File: config.mk
export PLATFORM = asap7
export DESIGN_NAME = pma_arbiter
export DESIGN_NICKNAME = d
export VERILOG_FILES = /design/src/rtl/pma_arbiter.sv
export SDC_FILE = /design/constraint.sdc
export NUM_CORES = 1
export LEC_CHECK = 0
export BUFFER_PORTS_ARGS = -buffer_cell BUFx2_ASAP7_75t_R
export CAP_MARGIN = 0
export CORE_MARGIN = 1
export CORE_UTILIZATION = 20
export CORNER = BC
export DETAILED_ROUTE_END_ITERATION = 7
export GPL_TIMING_DRIVEN = 0
export PLACE_DENSITY = 0.72
export RECOVER_POWER = 100
export REMOVE_ABC_BUFFERS = 1
export SYNTH_ARGS = -nofsm -noshare
export SYNTH_HDL_FRONTEND = slang
export SYNTH_SLANG_ARGS = --single-unit
export TNS_END_PERCENT = 100
File: constraint.sdc
# times in ps, capacitances in fF
create_clock -name s_clk_i -period 110 [get_ports s_clk_i]
set_input_delay 0 -clock s_clk_i [delete_from_list [all_inputs] [get_ports s_clk_i]]
set_output_delay 0 -clock s_clk_i [all_outputs]
set_load 1 [all_outputs]
File: src/rtl/pma_arbiter.sv
// Physical memory attribute checker shared between fetch and data ports.
// Alternating arbitration, 1-entry result registers, saturating violation count.
package pma_pkg;
  typedef struct packed {
    logic [31:0] base;
    logic [31:0] mask;
    logic        executable;
    logic        read_only;
    logic        idempotent;
  } pma_cfg_t;

  localparam pma_cfg_t PMA_DEFAULT = '{
    base:       32'h0000_0000,
    mask:       32'h0000_0000,
    executable: 1'b1,
    read_only:  1'b0,
    idempotent: 1'b1
  };
endpackage

module pma_arbiter
  import pma_pkg::*;
#(
  parameter int       PMA_REGIONS = 1,
  parameter pma_cfg_t PMA_CFG [PMA_REGIONS-1:0] =
    '{default: PMA_DEFAULT}
) (
  input  logic        s_clk_i,
  input  logic        s_resetn_i,
  input  logic        s_f_req_i,
  input  logic [31:0] s_f_addr_i,
  output logic        s_f_gnt_o,
  output logic        s_f_rvalid_o,
  input  logic        s_f_rready_i,
  output logic        s_f_violation_o,
  output logic        s_f_idempotent_o,
  input  logic        s_d_req_i,
  input  logic [31:0] s_d_addr_i,
  input  logic        s_d_write_i,
  output logic        s_d_gnt_o,
  output logic        s_d_rvalid_o,
  input  logic        s_d_rready_i,
  output logic        s_d_violation_o,
  output logic        s_d_idempotent_o,
  input  logic        s_viol_clr_i,
  output logic [7:0]  s_viol_cnt_o
);

  logic        f_elig;
  logic        d_elig;
  logic        last_d;
  logic        any_gnt;

  logic        chk_data;
  logic        chk_write;
  logic [31:0] chk_addr;
  logic        chk_viol;
  logic        chk_idem;

  logic [PMA_REGIONS-1:0] hit;
  logic [PMA_REGIONS-1:0] no_exec;
  logic [PMA_REGIONS-1:0] ro_hit;
  logic [PMA_REGIONS-1:0] idem_hit;

  logic        f_rvalid_q;
  logic        f_viol_q;
  logic        f_idem_q;
  logic        d_rvalid_q;
  logic        d_viol_q;
  logic        d_idem_q;
  logic [7:0]  cnt_q;

  assign f_elig = s_f_req_i &&
                  (!f_rvalid_q || s_f_rready_i);
  assign d_elig = s_d_req_i &&
                  (!d_rvalid_q || s_d_rready_i);

  // last_d=1 means data won last; fetch wins a tie then
  always_comb begin
    s_f_gnt_o = 1'b0;
    s_d_gnt_o = 1'b0;
    priority case (1'b1)
      !s_resetn_i: begin
        s_f_gnt_o = 1'b0;
        s_d_gnt_o = 1'b0;
      end
      f_elig && d_elig: begin
        s_f_gnt_o = last_d;
        s_d_gnt_o = !last_d;
      end
      f_elig: s_f_gnt_o = 1'b1;
      d_elig: s_d_gnt_o = 1'b1;
      default: begin
        s_f_gnt_o = 1'b0;
        s_d_gnt_o = 1'b0;
      end
    endcase
  end

  assign any_gnt   = s_f_gnt_o || s_d_gnt_o;
  assign chk_data  = s_d_gnt_o;
  assign chk_write = chk_data && s_d_write_i;
  assign chk_addr  = chk_data ? s_d_addr_i
                              : s_f_addr_i;

  for (genvar g = 0; g < PMA_REGIONS; g++)
  begin : g_region
    assign hit[g] =
      (chk_addr & PMA_CFG[g].mask) ==
      PMA_CFG[g].base;
    assign no_exec[g] =
      hit[g] && !PMA_CFG[g].executable;
    assign ro_hit[g] =
      hit[g] && PMA_CFG[g].read_only;
    assign idem_hit[g] =
      hit[g] && PMA_CFG[g].idempotent;
  end

  assign chk_viol = !(|hit) ||
                    (!chk_data && (|no_exec)) ||
                    (chk_write && (|ro_hit));
  assign chk_idem = |idem_hit;

  always_ff @(posedge s_clk_i or negedge s_resetn_i) begin
    if (!s_resetn_i) begin
      last_d <= 1'b1;
    end else if (any_gnt) begin
      last_d <= s_d_gnt_o;
    end
  end

  // a same-cycle regrant refills the slot instead of draining it
  always_ff @(posedge s_clk_i or negedge s_resetn_i) begin
    if (!s_resetn_i) begin
      f_rvalid_q <= 1'b0;
      f_viol_q   <= 1'b0;
      f_idem_q   <= 1'b0;
    end else if (s_f_gnt_o) begin
      f_rvalid_q <= 1'b1;
      f_viol_q   <= chk_viol;
      f_idem_q   <= chk_idem;
    end else if (s_f_rready_i) begin
      f_rvalid_q <= 1'b0;
    end
  end

  always_ff @(posedge s_clk_i or negedge s_resetn_i) begin
    if (!s_resetn_i) begin
      d_rvalid_q <= 1'b0;
      d_viol_q   <= 1'b0;
      d_idem_q   <= 1'b0;
    end else if (s_d_gnt_o) begin
      d_rvalid_q <= 1'b1;
      d_viol_q   <= chk_viol;
      d_idem_q   <= chk_idem;
    end else if (s_d_rready_i) begin
      d_rvalid_q <= 1'b0;
    end
  end

  always_ff @(posedge s_clk_i or negedge s_resetn_i) begin
    if (!s_resetn_i) begin
      cnt_q <= 8'd0;
    end else if (s_viol_clr_i) begin
      cnt_q <= 8'd0;
    end else if (any_gnt && chk_viol &&
                 cnt_q != 8'hFF) begin
      cnt_q <= cnt_q + 8'd1;
    end
  end

  assign s_f_rvalid_o     = f_rvalid_q;
  assign s_f_violation_o  = f_viol_q;
  assign s_f_idempotent_o = f_idem_q;
  assign s_d_rvalid_o     = d_rvalid_q;
  assign s_d_violation_o  = d_viol_q;
  assign s_d_idempotent_o = d_idem_q;
  assign s_viol_cnt_o     = cnt_q;

endmodule

==> results.py, run 1 <==
metrics = {
    "run_status": {
        "status": "finished with violations",
        "violations": "setup timing",
    },
    "setup_path": {
        "crit_arrival_ps": 131,
        "crit_path_start_kind": "register",
        "path_buf_inv": 2,
        "crit_chain": "BUFx3 > OAI21x1 > OA21x2 > BUFx3",
        "end_kind": "output pin",
        "cp_max_fo": 3,
        "crit_top_cell": "BUFx3",
        "slowest_stage": "DFFASRHQNx1",
        "cp_top_family": "flip-flops",
        "crit_type": "register to output pin",
        "critPathRequiredTime_ps": 110,
        "slowest_delay_ps": 46,
    },
    "cts": {
        "cts_buffers": 3,
        "clockBufferDepth": 2,
        "cts_tree": "done",
        "clk_pin_slew_ps": 9,
        "clk_latency_ps": 26,
        "root_buffer": "BUFx2",
        "htree_levels": 1,
        "cts_sinks": 5,
    },
    "die": {
        "die_x_um": 6.61,
        "pin_count": 88,
        "die_h_um": 6.61,
        "coreArea_um2": 19.6,
        "rows": 16,
        "initial_utilization_pct": 21.7,
        "dieArea_um2": 43.6,
    },
    "final_layout": {
        "final_common_cell": "BUFx2",
        "num-nets-final": 135,
        "area_delta_synth_final_pct": 59.4,
        "drive_gt1_share_pct": 50.0,
        "fillers": 116,
        "final_core_util_pct": 34.5,
        "final_cell_mix": "BUFx2, TIELOx1, INVx1",
        "antenna-diode-count": 0,
        "finalNonFillerCells": 94,
    },
    "power": {
        "powerDensity_nw_per_um2": 30900,
        "power_leakage_uw": 0.00295,
        "fin_total_pwr_uw": 209,
        "power.share.clock_pct": 36.8,
        "power.switching_uw": 62.6,
        "seqPwrFrac_pct": 36.0,
        "p_int_uw": 146,
        "p_sw_share_pct": 30.0,
        "combPwrFrac_pct": 27.2,
        "peakVddDrop_v": 0.00664,
    },
    "detailed_routing": {
        "routed-via-count": 361,
        "postRouteWirelength_um": 91,
        "first_pass_iters": 2,
        "drtIter0Drc": 8,
        "wl_per_cell_um": 0.968,
        "drcViolationCount": 0,
        "postRouteAntennaNets": 0,
        "avgViaCountPerCell": 3.84,
    },
    "synth": {
        "netlist_instances": 36,
        "synth.ff_latch_count": 5,
        "netlist-cell-type-count": 12,
        "ys_warn_count": 1,
        "netlist_area_um2": 4.24,
        "synth_area_per_cell_um2": 0.118,
        "seq_area_frac_synth_pct": 44.7,
    },
    "sta": {
        "skew_ps": 1.19,
        "tightest_slew_ps": 30.2,
        "rsz0062_at_grt": "yes",
        "relSlewSlack_pct": 90.6,
        "setup_slack_ps": -20.7,
        "slew_violations": 0,
        "fmax_mhz": 7650,
        "hold_viol": 0,
        "fin_crit_sh_pct": 119,
        "setup_tns_ps": -83.0,
        "setup_viol": 7,
        "fin_crit_ps": 131,
    },
    "place": {
        "dp_hpwl_um": 75.5,
        "gp_congestion": 0.467,
        "io_buffers": 11,
        "pre_cts_slack_ps": -9.20,
        "placedCellCount": 82,
    },
    "global_route": {
        "grt_max_degree": 6,
        "grt_pass1_vias": 375,
        "grt_overflow": 0,
        "track_usage_pct": 2.89,
        "grt_first_pass_wirelength_um": 143,
    },
    "min_path": {
        "hold_path.class": "input port to async pin",
    },
    "job": {
        "cap_violations": 0,
    },
}
==> power groups by stage <==
| stage | registers [uW] | logic [uW] | clock network [uW] |
|---|---|---|---|
| finish | 75.2 | 56.7 | 76.8 |
| global route | 75.7 | 59.7 | 80.7 |
| CTS | 75.5 | 53.3 | 77.4 |
| detailed placement | 77.0 | 43.5 | 0 |
| global placement | 76.5 | 43.0 | 0 |
| floorplan | 75.9 | 27.9 | 0 |
==> worst register-to-register path: stages (launching register included) <==
cell         delay (ps)
DFFASRHQNx1          46
OA211x2              27
BUFx3                14
NOR2x1                7
AO21x1               13
==> path summary, 6_finish.rpt <==
path,from,to,slack (ps),cells after the start
max,s_d_rvalid_o$_DFFE_PN0P_,s_f_gnt_o,-21,4
max in group asynchronous,s_resetn_i,last_d$_DFFE_PN1P_,84,4
min,s_resetn_i,s_f_idempotent_o$_DFFE_PN0P_,6,4
max reg2reg,s_f_rvalid_o$_DFFE_PN0P_,last_d$_DFFE_PN1P_,-10,4
min reg2reg,s_d_idempotent_o$_DFFE_PN0P_,s_d_idempotent_o$_DFFE_PN0P_,48,2
min in group s_clk_i,s_d_rready_i,s_d_rvalid_o$_DFFE_PN0P_,6,4
==> registers in the layout (all words and copies together), names as in the netlist <==
| register | cells |
|---|---|
| last_d | 1 |
| s_d_idempotent_o | 1 |
| s_d_rvalid_o | 1 |
| s_f_idempotent_o | 1 |
| s_f_rvalid_o | 1 |
==> Yosys cell counts <==
cell type | instances | area share [%]
BUFx2 | 10 | 17
INVx1 | 7 | 7.2
DFFASRHQNx1 | 5 | 45
AO21x2 | 2 | 4.8
OA211x2 | 2 | 5.5
OA21x2 | 2 | 4.8
OAI21x1 | 2 | 5.5
OR2x2 | 2 | 4.1
AO21x1 | 1 | 2.1
NOR2x1 | 1 | 2.1
TIEHIx1 | 1 | 1.0
TIELOx1 | 1 | 1.0
==> layout make-up <==
class	instances	area (um2)	area share [%]
multi-input combinational	12	1.22	18.1
clock buffer	4	0.292	4.31
sequential	5	1.90	28.0
timing repair buffer	19	1.46	21.6
tie	15	0.656	9.70
inverter	7	0.306	4.53
tap	32	0.933	13.8
==> stage by stage <==
step	area, um2	hold WS, ps
finish	6.77	5.94
detailed placement	5.82	2.68
global placement	5.82	2.39
floorplan	4.08	-25.8
CTS	6.68	5.86
global route	6.77	5.58
==> kinds of logic after synthesis <==
family / synth area share, %
DFF: 44.7
AOI/OAI and AO/OA: 22.7
buffers and inverters: 24.4
other: 2.06
and+or+nand+nor: 6.19
==> routing by layer <==
layer / routed length, um / vias to the layer above / track usage [%]
M1: - / 136 / -
M2: 22 / 178 / 3.88
M3: 41 / 34 / 5.01
M4: 19 / 13 / 3.63
M5: 7 / 0 / 2.11
M6: 0 / 0 / 0
M7: 0 / - / 0
==> what timing repair did <==
item                                    CTS  global route
pin swaps                                 1             4
resized for setup                         2             0
endpoints found under the hold margin     7             0
hold buffers                              5             0
endpoints found under the setup margin    7             7
setup buffers                             2             1
(Power assumes the default switching activity.)
==> run 2: changes to the inputs <==
Settings changed: MAX_ROUTING_LAYER from default to M5.
==> run 2 against run 1 <==
The flow still finishes with violations (setup timing); non-clock buffer count stayed put; sequential share of layout area stayed put; worst hold slack better by 0.23 ps; register-to-register slack hardly changed; wire length is 1.1% lower; final cell count stayed put; combinational power hardly changed; largest cell class unchanged; highest routed layer unchanged.
==> results.py, run 2 (same netlist as run 1, synthesis figures left out) <==
metrics = {
    "final_layout": {
        "final_cell_mix": "BUFx2, TIELOx1, INVx1",
        "regArea_um2": 1.90,
        "multiInputGateArea_um2": 1.22,
        "fillers": 116,
        "area_delta_synth_final_pct": 59.4,
        "fin_area_um2": 6.77,
        "antenna-diode-count": 0,
        "final_common_cell": "BUFx2",
        "num-nets-final": 135,
        "finalNonFillerCells": 94,
        "drive_gt1_share_pct": 50.0,
    },
    "detailed_routing": {
        "routed-via-count": 354,
        "drcViolationCount": 0,
        "postRouteAntennaNets": 0,
        "wl_m3_um": 41,
        "m4WireLength_um": 15,
        "avgViaCountPerCell": 3.77,
        "dr.max_layer_used": "M5",
        "drtIter0Drc": 8,
        "postRouteWirelength_um": 90,
        "wl_m2_um": 27,
        "wl_per_cell_um": 0.957,
        "first_pass_iters": 2,
    },
    "global_route": {
        "grt_overflow": 0,
        "track_usage_pct": 3.77,
        "grt_pass1_vias": 370,
        "grt_max_degree": 6,
        "grt_first_pass_wirelength_um": 144,
    },
    "die": {
        "die_x_um": 6.61,
        "rows": 16,
        "initial_utilization_pct": 21.7,
        "coreArea_um2": 19.6,
        "pin_count": 88,
        "die_h_um": 6.61,
        "dieArea_um2": 43.6,
    },
    "sta": {
        "setup_slack_ps": -20.6,
        "fmax_mhz": 7660,
        "fin_crit_sh_pct": 119,
        "slew_violations": 0,
        "relSlewSlack_pct": 90.6,
        "setup_viol": 7,
        "skew_ps": 1.19,
        "setup_tns_ps": -82.5,
        "tightest_slew_ps": 30.2,
        "rsz0062_at_grt": "yes",
        "fin_crit_ps": 131,
        "hold_viol": 0,
    },
    "setup_path": {
        "crit_path_start_kind": "register",
        "cp_max_fo": 3,
        "path_buf_inv": 2,
        "crit_top_cell": "BUFx3",
        "cp_top_family": "flip-flops",
        "slowest_stage": "DFFASRHQNx1",
        "end_kind": "output pin",
        "crit_chain": "BUFx3 > OAI21x1 > OA21x2 > BUFx3",
        "critPathRequiredTime_ps": 110,
        "crit_type": "register to output pin",
        "crit_arrival_ps": 131,
        "slowest_delay_ps": 46,
    },
    "job": {
        "cap_violations": 0,
    },
    "place": {
        "gp_congestion": 0.472,
        "placedCellCount": 82,
        "dp_hpwl_um": 75.5,
        "io_buffers": 11,
        "pre_cts_slack_ps": -9.22,
        "dpl_cell_area_um2": 5.82,
    },
    "power": {
        "power.switching_uw": 62.5,
        "combPwrFrac_pct": 27.1,
        "fin_total_pwr_uw": 209,
        "p_sw_share_pct": 29.9,
        "p_int_uw": 146,
        "peakVddDrop_v": 0.00665,
        "power_leakage_uw": 0.00295,
        "power.share.clock_pct": 36.8,
        "powerDensity_nw_per_um2": 30800,
        "seqPwrFrac_pct": 36.1,
    },
    "run_status": {
        "violations": "setup timing",
        "status": "finished with violations",
    },
    "cts": {
        "cts_buffers": 3,
        "cts_tree": "done",
        "clk_pin_slew_ps": 9,
        "htree_levels": 1,
        "root_buffer": "BUFx2",
        "clk_latency_ps": 26,
        "clockBufferDepth": 2,
        "cts_sinks": 5,
    },
    "min_path": {
        "hold_path.class": "input port to async pin",
    },
}
## run 2: cell counts in the layout (fill, tap and decap cells not counted)
No cell type changed its count.
## run 2: path summary, 6_finish.rpt
check                                        startpoint                           end  slack [ps]  depth (start not counted)
max                            s_d_rvalid_o$_DFFE_PN0P_                     s_f_gnt_o         -21                          4
min                                          s_resetn_i  s_f_idempotent_o$_DFFE_PN0P_           6                          4
min reg2reg                s_d_idempotent_o$_DFFE_PN0P_  s_d_idempotent_o$_DFFE_PN0P_          48                          2
max reg2reg                    s_f_rvalid_o$_DFFE_PN0P_            last_d$_DFFE_PN1P_         -10                          4
min in group s_clk_i                       s_d_rready_i      s_d_rvalid_o$_DFFE_PN0P_           6                          4
max in group asynchronous                    s_resetn_i            last_d$_DFFE_PN1P_          84                          4
## run 2: power by group through the flow
stage	combinational [uW]	clock [uW]	sequential, uW
after global routing	59.7	80.7	75.7
final	56.6	76.7	75.2
after floorplan	27.9	0	75.9
after global placement	43.0	0	76.5
after detailed placement	43.5	0	77.0
after CTS	53.3	77.4	75.5
## run 2: repair_timing
action | 4_1_cts | 5_1_grt
pin swaps | 1 | 4
hold buffers | 5 | 0
setup endpoints to repair | 7 | 7
hold endpoints to repair | 7 | 0
setup buffers | 2 | 1
resized for setup | 2 | 0
## run 2: tightest hold or removal path, cell delays in order
cell and delay [ps]:
BUFx2 10, BUFx2 12, BUFx2 14, BUFx2 18
## run 2: per-layer routing
| metal | vias up | global-route usage [%] |
|---|---|---|
| M3 | 32 | 5.09 |
| M7 | - | - |
| M4 | 13 | 2.94 |
| M5 | 0 | 2.01 |
| M2 | 173 | 4.49 |
| M6 | 0 | - |
| M1 | 136 | - |
## run 2: layout make-up
cell class	instances	share of cell area [%]
clock buffers	4	4.31
inverters	7	4.53
multi-input cells	12	18.1
flip-flops and latches	5	28.0
well taps	32	13.8
tie cells	15	9.70
repair buffers	19	21.6
## run 2: metrics by stage
| step | util, % | hold slack, ps |
|---|---|---|
| finish | 34.5 | 6.17 |
| global route | 34.5 | 5.57 |
| CTS | 34.1 | 5.86 |
| detailed placement | 29.7 | 2.70 |
| global placement | 29.7 | 2.40 |
| floorplan | - | -25.8 |
==> run 3: changes to the inputs <==
Settings changed: PLACE_DENSITY 0.72 to 0.87.
==> run 3 against run 2 <==
The run still ends with setup timing unresolved; total power is essentially flat; non-clock buffer count increased by 1; worst setup slack better by 1.4 ps; combinational power is essentially flat; critical path type unchanged.
==> results.py, run 3 (same netlist as run 1, synthesis figures left out) <==
metrics = {
    "run_status": {
        "status": "finished with violations",
        "violations": "setup timing",
    },
    "place": {
        "gp_congestion": 0.479,
        "placedCellCount": 82,
        "dp_hpwl_um": 76.1,
        "io_buffers": 11,
    },
    "global_route": {
        "grt_pass1_vias": 404,
        "grt_first_pass_wirelength_um": 151,
        "grt_max_degree": 6,
        "track_usage_pct": 4.03,
        "grt_overflow": 0,
    },
    "detailed_routing": {
        "m4WireLength_um": 14,
        "postRouteWirelength_um": 96,
        "wl_per_cell_um": 1.01,
        "routed-via-count": 375,
        "drtIter0Drc": 0,
        "wl_m2_um": 27,
        "drcViolationCount": 0,
        "first_pass_iters": 1,
        "postRouteAntennaNets": 0,
        "dr.max_layer_used": "M5",
        "wl_m3_um": 44,
        "avgViaCountPerCell": 3.95,
    },
    "final_layout": {
        "final_cell_mix": "BUFx2, TIELOx1, INVx1, BUFx3",
        "final_common_cell": "BUFx2",
        "multiInputGateArea_um2": 1.22,
        "antenna-diode-count": 0,
        "area_delta_synth_final_pct": 61.5,
        "fillers": 113,
        "finalNonFillerCells": 95,
        "drive_gt1_share_pct": 50.8,
        "num-nets-final": 136,
        "regArea_um2": 1.90,
    },
    "die": {
        "rows": 16,
        "die_x_um": 6.61,
        "dieArea_um2": 43.6,
        "die_h_um": 6.61,
        "coreArea_um2": 19.6,
        "initial_utilization_pct": 21.7,
        "pin_count": 88,
    },
    "cts": {
        "clockBufferDepth": 2,
        "cts_sinks": 5,
        "root_buffer": "BUFx2",
        "clk_pin_slew_ps": 9,
        "htree_levels": 1,
        "cts_tree": "done",
        "cts_buffers": 3,
        "clk_latency_ps": 26,
    },
    "power": {
        "power_leakage_uw": 0.00301,
        "powerDensity_nw_per_um2": 30400,
        "p_sw_share_pct": 29.7,
        "peakVddDrop_v": 0.00679,
        "power.switching_uw": 62.0,
        "seqPwrFrac_pct": 36.3,
        "p_int_uw": 147,
        "combPwrFrac_pct": 27.2,
        "fin_total_pwr_uw": 209,
        "power.share.clock_pct": 36.4,
    },
    "sta": {
        "fmax_mhz": 7740,
        "tightest_slew_ps": 31.1,
        "setup_slack_ps": -19.2,
        "fin_crit_ps": 129,
        "rsz0062_at_grt": "yes",
        "skew_ps": 0.964,
        "fin_crit_sh_pct": 117,
        "slew_violations": 0,
        "hold_viol": 0,
        "setup_viol": 7,
        "relSlewSlack_pct": 90.3,
    },
    "setup_path": {
        "crit_path_start_kind": "register",
        "crit_arrival_ps": 129,
        "reg2reg_to": "s_f_idempotent_o$_DFFE_PN0P_",
        "timing.rr.start": "s_f_rvalid_o$_DFFE_PN0P_",
        "ff2ff_setup_slack_ps": -19,
        "cp_max_fo": 3,
        "r2r_cells": 4,
        "crit_type": "register to output pin",
        "critPathRequiredTime_ps": 110,
        "end_kind": "output pin",
    },
    "job": {
        "cap_violations": 0,
    },
    "min_path": {
        "hold_path.class": "input port to async pin",
    },
}
[run 3: power by group through the flow]
stage          combinational, uW  sequential, uW  clock [uW]
2_1_floorplan               27.9            75.9           0
3_3_place_gp                43.1            76.4           0
3_5_place_dp                43.8            77.0           0
4_1_cts                     56.8            75.7        76.6
5_1_grt                     59.6            76.2        79.6
6_report                    56.8            75.7        76.0
[run 3: worst max-delay path, stage by stage, from the launching register on]
cell and delay (ps):
DFFASRHQNx1 48, OA211x2 25, OA21x2 17, BUFx3 12
[run 3: how the worst max path moves through the flow]
stage,start,end,slack [ps],cells after the start
after detailed placement,s_f_rvalid_o$_DFFE_PN0P_,s_f_idempotent_o$_DFFE_PN0P_,-9,3
after CTS,s_f_rvalid_o$_DFFE_PN0P_,s_f_gnt_o,-21,3
after floorplan,s_f_rvalid_o$_DFFE_PN0P_,s_f_idempotent_o$_DFFE_PN0P_,-6,3
final,s_f_rvalid_o$_DFFE_PN0P_,s_f_gnt_o,-19,3
after global placement,s_f_rvalid_o$_DFFE_PN0P_,s_f_idempotent_o$_DFFE_PN0P_,-7,3
after global routing,s_f_rvalid_o$_DFFE_PN0P_,s_f_gnt_o,-23,3
[run 3: routing by layer]
layer | vias to the layer above | GRT usage [%]
M1 | 138 | -
M2 | 193 | 3.88
M3 | 30 | 5.76
M4 | 14 | 2.84
M5 | 0 | 3.11
M6 | 0 | -
M7 | - | -
[run 3: final cells by class]
type,count,share of cell area (%)
sequential,5,27.7
timing repair buffer,20,22.6
multi-input combinational,12,17.9
tap,32,13.6
tie,15,9.57
inverter,7,4.47
clock buffer,4,4.26
[run 3: repair_timing]
item / 4_1_cts / 5_1_grt
hold buffers: 5 / 0
hold endpoints to repair: 7 / 0
pin swaps: 2 / 2
endpoints found under the setup margin: 6 / 7
resized for setup: 2 / 0
setup buffers: 4 / 0
[run 3: through the flow]
stage	setup WS (ps)	area, um2	hold WS (ps)	utilization (%)	TNS [ps]
final	-19.2	6.85	5.82	35.0	-115
after global routing	-22.7	6.85	5.97	35.0	-133
after CTS	-20.9	6.85	6.39	35.0	-117
after detailed placement	-8.64	5.82	2.54	29.7	-30.3
after global placement	-6.87	5.82	2.10	29.7	-23.2
after floorplan	-5.54	4.08	-25.8	-	-16.8
